## config.mk

```make
export PLATFORM = ihp-sg13g2
export DESIGN_NAME = sobol_stream_decoder
export DESIGN_NICKNAME = d
export VERILOG_FILES = /design/src/rtl/sobol_stream_decoder.sv
export SDC_FILE = /design/constraint.sdc
export NUM_CORES = 1
export LEC_CHECK = 0
export ABC_AREA = 1
export ABC_CLOCK_PERIOD_IN_PS = 1790
export CAP_MARGIN = 10
export CORE_AREA = 25 25 106 109
export CTS_CLUSTER_DIAMETER = 100
export DETAILED_ROUTE_END_ITERATION = 12
export DIE_AREA = 0 0 131 134
export DONT_BUFFER_PORTS = 1
export PLACE_DENSITY = 0.62
export SYNTH_ARGS = -nofsm -noshare
export SYNTH_HDL_FRONTEND = slang
export SYNTH_SLANG_ARGS = --single-unit
```

## constraint.sdc

```tcl
create_clock -name iClk -period 1.79 [get_ports iClk]
set_input_delay 0.0895 -clock iClk [delete_from_list [all_inputs] [get_ports iClk]]
set_output_delay 0.0895 -clock iClk [all_outputs]
set_load 0.1 [all_outputs]
```

## src/rtl/sobol_stream_decoder.sv

```systemverilog
// Purpose: stochastic-to-binary decoder; counts ones over 2**BITWIDTH qualified samples of a bitstream.
// Latency: oValid pulses for one cycle in the cycle after the N-th qualified (iSel=1) sample.
// Backpressure: none; iSel=0 stalls accumulation, iStart is ignored while a window is in progress.
// Build option: define SOBOL_DECODER_BIPOLAR_EN to report the result as signed (count - N/2).
module sobol_stream_decoder #(
    parameter int BITWIDTH = 8
) (
    input  logic                iClk,
    input  logic                iRst,
    input  logic                iSel,
    input  logic                iClr,
    input  logic                iStart,
    input  logic                iBit,
    output logic [BITWIDTH:0]   oValue,
    output logic                oValid,
    output logic                oBusy
);

    typedef enum logic {
        IDLE  = 1'b0,
        ACCUM = 1'b1
    } state_t;

    // Index of the last sample in a window (N-1).
    localparam logic [BITWIDTH-1:0] SMP_LAST = '1;
    // N/2, used as the bipolar offset.
    localparam logic [BITWIDTH:0]   HALF     = {2'b01, {(BITWIDTH-1){1'b0}}};

    state_t              state;
    logic [BITWIDTH:0]   ones_cnt;
    logic [BITWIDTH-1:0] smp_cnt;
    logic [BITWIDTH:0]   ones_next;
    logic [BITWIDTH:0]   result;
    logic                window_end;

    // Running count including the bit sampled this cycle; the extra MSB holds an all-ones window.
    assign ones_next  = ones_cnt + {{BITWIDTH{1'b0}}, iBit};
    assign window_end = (smp_cnt == SMP_LAST);

`ifdef SOBOL_DECODER_BIPOLAR_EN
    // Bipolar view: two's-complement count - N/2, range -N/2..+N/2.
    assign result = ones_next - HALF;
`else
    // Unipolar view: plain count of ones, 0..N.
    assign result = ones_next;
`endif

    // Window control FSM with registered outputs; clear has priority over start and sampling.
    always_ff @(posedge iClk or posedge iRst) begin
        if (iRst) begin
            state    <= IDLE;
            ones_cnt <= '0;
            smp_cnt  <= '0;
            oValue   <= '0;
            oValid   <= 1'b0;
            oBusy    <= 1'b0;
        end else begin
            oValid <= 1'b0;
            if (iClr) begin
                state    <= IDLE;
                ones_cnt <= '0;
                smp_cnt  <= '0;
                oValue   <= '0;
                oBusy    <= 1'b0;
            end else begin
                case (state)
                    IDLE: begin
                        if (iStart) begin
                            state    <= ACCUM;
                            oBusy    <= 1'b1;
                            ones_cnt <= '0;
                            smp_cnt  <= '0;
                        end
                    end
                    ACCUM: begin
                        if (iSel) begin
                            ones_cnt <= ones_next;
                            smp_cnt  <= smp_cnt + 1'b1;
                            if (window_end) begin
                                oValue <= result;
                                oValid <= 1'b1;
                                oBusy  <= 1'b0;
                                state  <= IDLE;
                            end
                        end
                    end
                    default: begin
                        state <= IDLE;
                        oBusy <= 1'b0;
                    end
                endcase
            end
        end
    end

endmodule

```

==> results of run 1 <==
-- power groups by stage --
stage | Clock, mW | Sequential (mW) | Combinational [mW]
2_1_floorplan | 0 | 0.959 | 0.0473
3_3_place_gp | 0 | 0.962 | 0.0558
3_5_place_dp | 0 | 0.963 | 0.0591
4_1_cts | 0.352 | 0.954 | 0.0628
5_1_grt | 0.381 | 0.956 | 0.0709
6_report | 0.340 | 0.953 | 0.0610
-- synth_stat cells --
library cell / number
inv_2: 1
dfrbpq_1: 29
inv_1: 31
a21o_1: 1
nand4_1: 3
nand2b_1: 1
nor2b_1: 1
nor2_1: 17
o21ai_1: 18
nand3_1: 11
nor3_1: 8
a21oi_1: 11
buf_4: 1
inv_8: 1
nor2_2: 5
nand2_2: 5
buf_8: 1
nand2_1: 21
-- state kept, by name, indices dropped and copies added (netlist names) --
signal and cells:
smp_cnt 8, oValid 1, ones_cnt 9, oValue 9, oBusy 1, state 1
-- metal layers --
layer	share of wire, %	vias to the layer above	wire length [um]	global-route usage, %
Metal4	1.5	0	60	0
Metal2	55	474	2260	9.26
Metal5	0	-	0	0
Metal3	44	17	1800	5.54
Metal1	-	588	-	-
-- worst max path at each step --
stage / end / slack [ns] / cells past startpoint
2_1_floorplan: oValue[2] / 0.72 / 11
3_3_place_gp: oValue[6] / 0.56 / 11
3_5_place_dp: oValue[4] / 0.52 / 11
4_1_cts: oValue[5] / 0.50 / 11
5_1_grt: oValue[5] / 0.36 / 11
6_report: oValue[5] / 0.50 / 11
-- layout make-up --
type | instances | area, sq um | share of cell area, %
Multi-Input combinational cell | 102 | 884 | 32.5
Clock buffer | 9 | 131 | 4.80
Inverter | 33 | 194 | 7.13
Sequential cell | 29 | 1420 | 52.2
Clock inverter | 3 | 16.3 | 0.600
Timing Repair Buffer | 8 | 76.2 | 2.80
-- timing repair --
action                                  4_1_cts  5_1_grt
endpoints found under the setup margin        0        0
hold endpoints to repair                      3        0
hold buffers                                  2        0
gates resized for setup                       0        0
-- critical path, stage by stage, from the launching register on --
cell and delay, ns:
dfrbpq_1 0.20, nand2_2 0.07, nor2_2 0.08, nand2_2 0.07
nor2_2 0.08, nand3_1 0.12, nor2_2 0.09, nand2_2 0.07
nand2_2 0.08, buf_1 0.16, nor2_1 0.06, a21oi_1 0.09
-- kinds of logic after synthesis --
| family | Yosys count | synth area share [%] |
|---|---|---|
| buffers and inverters | 35 | 9.16 |
| flip-flops | 29 | 56.0 |
| AND/OR/NAND/NOR | 72 | 24.0 |
| AO/OA/AOI/OAI | 30 | 10.9 |
==> reports/results.ini, run 1 <==
[critical_path]
r2r_slack_ns = 0.50
worstSetupPathType = reg -> reg
required_ns = 1.88
crit_fanout = 7
timing.rr.end = oValue[5]
ff2ff_path_depth = 11
arrival_ns = 1.38
crit_path_start = smp_cnt[0]
r2r-start = smp_cnt[0]
cp-end-kind = flip-flop
worstSetupStartpointType = flip-flop

[placed_design]
dp.cells = 170
placed_area_sq_um = 2540
hpwl_mm = 3.14
place_ws_ns = 0.520
finalWeightedCongestion = 0.461
io_buffers = 0

[clock_tree]
tritoncts = done
clk_pin_slew_worst_paths_ns = 0.04
cts-root-buf = buf_4
htree_levels = 3
clkSinkCount = 29
post-cts-setup-buffers = 0
clock_path_buffers = 2
cts-buffers-inserted = 9
clk-insertion-delay-late_ns = 0.22

[timing]
hold_viol = 0
slew-limit-headroom_pct = 82.3
drv_fanout = 0
tns_ns = 0
fin_crit_sh_pct = 71.9
finalHoldWorstSlack_ns = 0.0133
worstMarginPinSlew_ns = 0.445
max_freq_mhz = 777
rsz0062_at_grt = no
finalMaxSlewViolations = 0
fin_ws_ns = 0.503
finalSetupViolCount = 0
skew_ns = 0.00430
period_minus_slack_ns = 1.29

[pwr]
pwr-share-comb_pct = 4.5
p_sw_share_pct = 17.6
power.density_nw_per_um2 = 497
finalPower_mw = 1.35
internal_power_mw = 1.11
leakage_nw = 236
power.switching_mw = 0.239
power_frac_seq_pct = 70.4
ir_worst_vdd_uv = 3610
clkPwrFrac_pct = 25.1

[hold_path]
worstHoldPathCells = 3
hold_path.class = in -> reg
hold_end = ones_cnt[3]
hold_path.startpoint = iClr

[die]
initial_utilization_pct = 39.9
core_area_sq_um = 6360
std_cell_rows = 21
taps = 0
die_x_um = 131
die_h_um = 134
dieArea_sq_um = 17600
io-pin-count = 17

[synth]
synthCells = 166
synth_largest_area_cell = dfrbpq_1
yosysUniqueCellTypes = 18
synth_top_area_share_pct = 56.0
ys_ff_latch = 29
avgSynthCellArea_sq_um = 15.3
synthTopCellsByArea = dfrbpq_1 56%, inv_1 6.7%, o21ai_1 6.4%, nand2_1 6.0%, nor2_1 4.9%
mappedNetlistArea_sq_um = 2540
ys_seq_area_share_pct = 56.0
ys_warn_count = 1
syn_nets = 172

[route]
drt_iter0_drc = 72
vias = 1079
first_pass_iters = 4
viasPerCell = 5.86
drt_wl_total_mm = 4.12
wl_per_cell_um = 22.4
postRouteAntennaNets = 0
drc = 0

[global_routing]
grt_pass1_wl_mm = 6.79
antenna_found_initial = 0
gr-total-overflow = 0
grt_max_degree = 11
grt_pass1_vias = 1137
track_usage_pct = 3.59

[finish]
layout-drive-gt1-share_pct = 11.4
final_cell_mix = 34 x inv_1, 29 x dfrbpq_1, 21 x nand2_1, 18 x o21ai_1, 17 x nor2_1
final_cells = 184
design_area_sq_um = 2720
antenna_cells = 0
syn_to_final_growth_pct = 7.30
finalNetCount = 189
final_util_pct = 42.8
fillers = 397
layout_commonest_cell = inv_1

[outcome]
outcome = finished, final reports clean

[run]
cap_violations = 0

No activity file was read; power rests on OpenSTA's default activity.
==> inputs of run 2 (changes only) <==
- ABC_CLOCK_PERIOD_IN_PS: 1790 -> 1100
- PLACE_DENSITY: 0.62 -> 0.65
- clock period: 1.79 -> 1.1 ns (I/O delays scaled with it)
==> run 2 against run 1 <==
The flow now finishes with violations (negative hold slack, negative setup slack). Core utilization increased by 7.3 points. Power increased by 65%. Die area unchanged. Via count increased by 20%. Critical path depth unchanged. Worst hold slack got worse by 0.11 ns. Largest cell class unchanged. Largest power group unchanged.
==> reports/results.ini, run 2 (synthesized netlist as in run 1, its figures left out) <==
[critical_path]
slowest_delay_ns = 0.19
crit_top_cell = nand2_2
arrival_ns = 1.25
critPathTopFamily = simple AND/OR/NAND/NOR gates
crit_chain = nand2_2 > nor2_2 > nand2_2 > nor2_2 > nand3_1 > nor2_2 > nand2_2 > nand2_2 > buf_1 > nand3_1 > nand2_1
worst-path-buf-inv = 1
cp-end-kind = flip-flop
worst-path-stages = 11
worstSetupPathType = reg -> reg
crit_slowest_cell = dfrbpq_1
worstSetupStartpointType = flip-flop
crit_fanout = 6
required_ns = 1.20
ff2ff_path_depth = 11

[finish]
largestRegisters = oValue (9), ones_cnt (9), smp_cnt (8)
final_cell_mix = 49 x buf_1, 32 x inv_1, 28 x dfrbpq_1, 18 x o21ai_1
layout_commonest_cell = buf_1
finalNetCount = 237
antenna_cells = 0
syn_to_final_growth_pct = 25.7
layout-drive-gt1-share_pct = 21.1
design_area_sq_um = 3190
final_cells = 232

[pwr]
power.density_nw_per_um2 = 702
finalPower_mw = 2.24
leakage_nw = 211
ir_worst_vdd_uv = 3610

[die]
taps = 0
io-pin-count = 17
std_cell_rows = 21
core_area_sq_um = 6360
dieArea_sq_um = 17600
initial_utilization_pct = 39.9
die_x_um = 131
die_h_um = 134

[clock_tree]
clkSinkCount = 29
htree_levels = 3
clk_pin_slew_worst_paths_ns = 0.04
clock_path_buffers = 2
tritoncts = done
cts-buffers-inserted = 9
clk-insertion-delay-late_ns = 0.22
cts.hold.buffers_added = 1
cts-root-buf = buf_4

[route]
postRouteAntennaNets = 0
viasPerCell = 5.60
drt_iter0_drc = 64
wl_per_cell_um = 20.6
drc = 0
wl_metal4_um = 84
wl_metal2_mm = 2.86
dr_wl_metal3_mm = 1.84
vias = 1300
drt_wl_total_mm = 4.78
first_pass_iters = 4

[timing]
fin_ws_ns = -0.0466
skew_ns = 0.00350
finalSetupViolCount = 10
worstMarginPinSlew_ns = 0.426
max_freq_mhz = 872
hold_viol = 8
drv_fanout = 0
tns_ns = -0.277
finalMaxSlewViolations = 0
rsz0062_at_grt = yes
period_minus_slack_ns = 1.15
finalHoldWorstSlack_ns = -0.101
slew-limit-headroom_pct = 83.0
fin_crit_sh_pct = 104

[global_routing]
grt_pass1_wl_mm = 7.41
gr-total-overflow = 0
track_usage_pct = 3.85
antenna_found_initial = 0
grt_pass1_vias = 1258
grt_max_degree = 11

[outcome]
violations = negative hold slack, negative setup slack
outcome = finished, violations left

[placed_design]
dp.cells = 198
io_buffers = 0
placed_area_sq_um = 2750
hpwl_mm = 3.43
finalWeightedCongestion = 0.459

[run]
cap_violations = 0

[hold_path]
worstHoldPathCells = 1
hold_path.class = in -> reg

-- run 2: cell types whose count changed in the layout (fill, tap and decap cells not counted), moves of 3 or more --
cell     previous run  this run
nor2_1             17        11
a21oi_2             0         3
a21oi_1            11         8
buf_2               0         4
nand2_1            21        13
nor2_2              5        11
nand2_2             5        13
buf_1               6        49
-- run 2: worst reg2reg max path, stage by stage, from the launching register on --
cell      delay (ns)
dfrbpq_1        0.19
nand2_2         0.06
nor2_2          0.07
nand2_2         0.06
nor2_2          0.06
nand3_1         0.11
nor2_2          0.10
nand2_2         0.06
nand2_2         0.09
buf_1           0.09
nand3_1         0.08
nand2_1         0.04
-- run 2: final cells by class --
| class | instances | area, sq um |
|---|---|---|
| Clock inverter | 3 | 16.3 |
| Inverter | 33 | 198 |
| Multi-Input combinational cell | 102 | 965 |
| Fill cell | 386 | 3180 |
| Clock buffer | 9 | 131 |
| Timing Repair Buffer | 56 | 455 |
| Sequential cell | 29 | 1420 |
-- run 2: stage by stage --
stage | setup WS (ns) | utilization (%)
final | -0.0466 | 50.1
after global routing | -0.151 | 50.1
after CTS | -0.0157 | 48.3
after detailed placement | -0.0744 | 43.2
after global placement | -0.00633 | 43.2
after floorplan | 0.0253 | -
-- run 2: final timing paths --
path / start / end / slack (ns)
min: iClr / oValid / -0.10
max: smp_cnt[0] / oValue[8] / -0.05
min reg2reg: ones_cnt[8] / ones_cnt[8] / 0.29
max in group asynchronous: iRst / oBusy / 0.71
min in group asynchronous: iRst / ones_cnt[7] / 0.09
max reg2reg: smp_cnt[0] / oValue[8] / -0.05
-- run 2: layer usage --
metal	share of wire (%)	track usage [%]
Metal5	0	0
Metal4	1.8	0
Metal3	38	5.50
Metal2	60	10.6
-- run 2: repair_timing --
item	in CTS	in global routing
endpoints found under the setup margin	13	21
setup buffers	16	7
gates resized for setup	10	18
pin swaps	3	7
endpoints found under the hold margin	11	8
-- run 2: where the power goes --
part	internal, mW	switching [mW]
sequential	1.48	0.0150
combinational	0.0529	0.139
clock	0.306	0.247
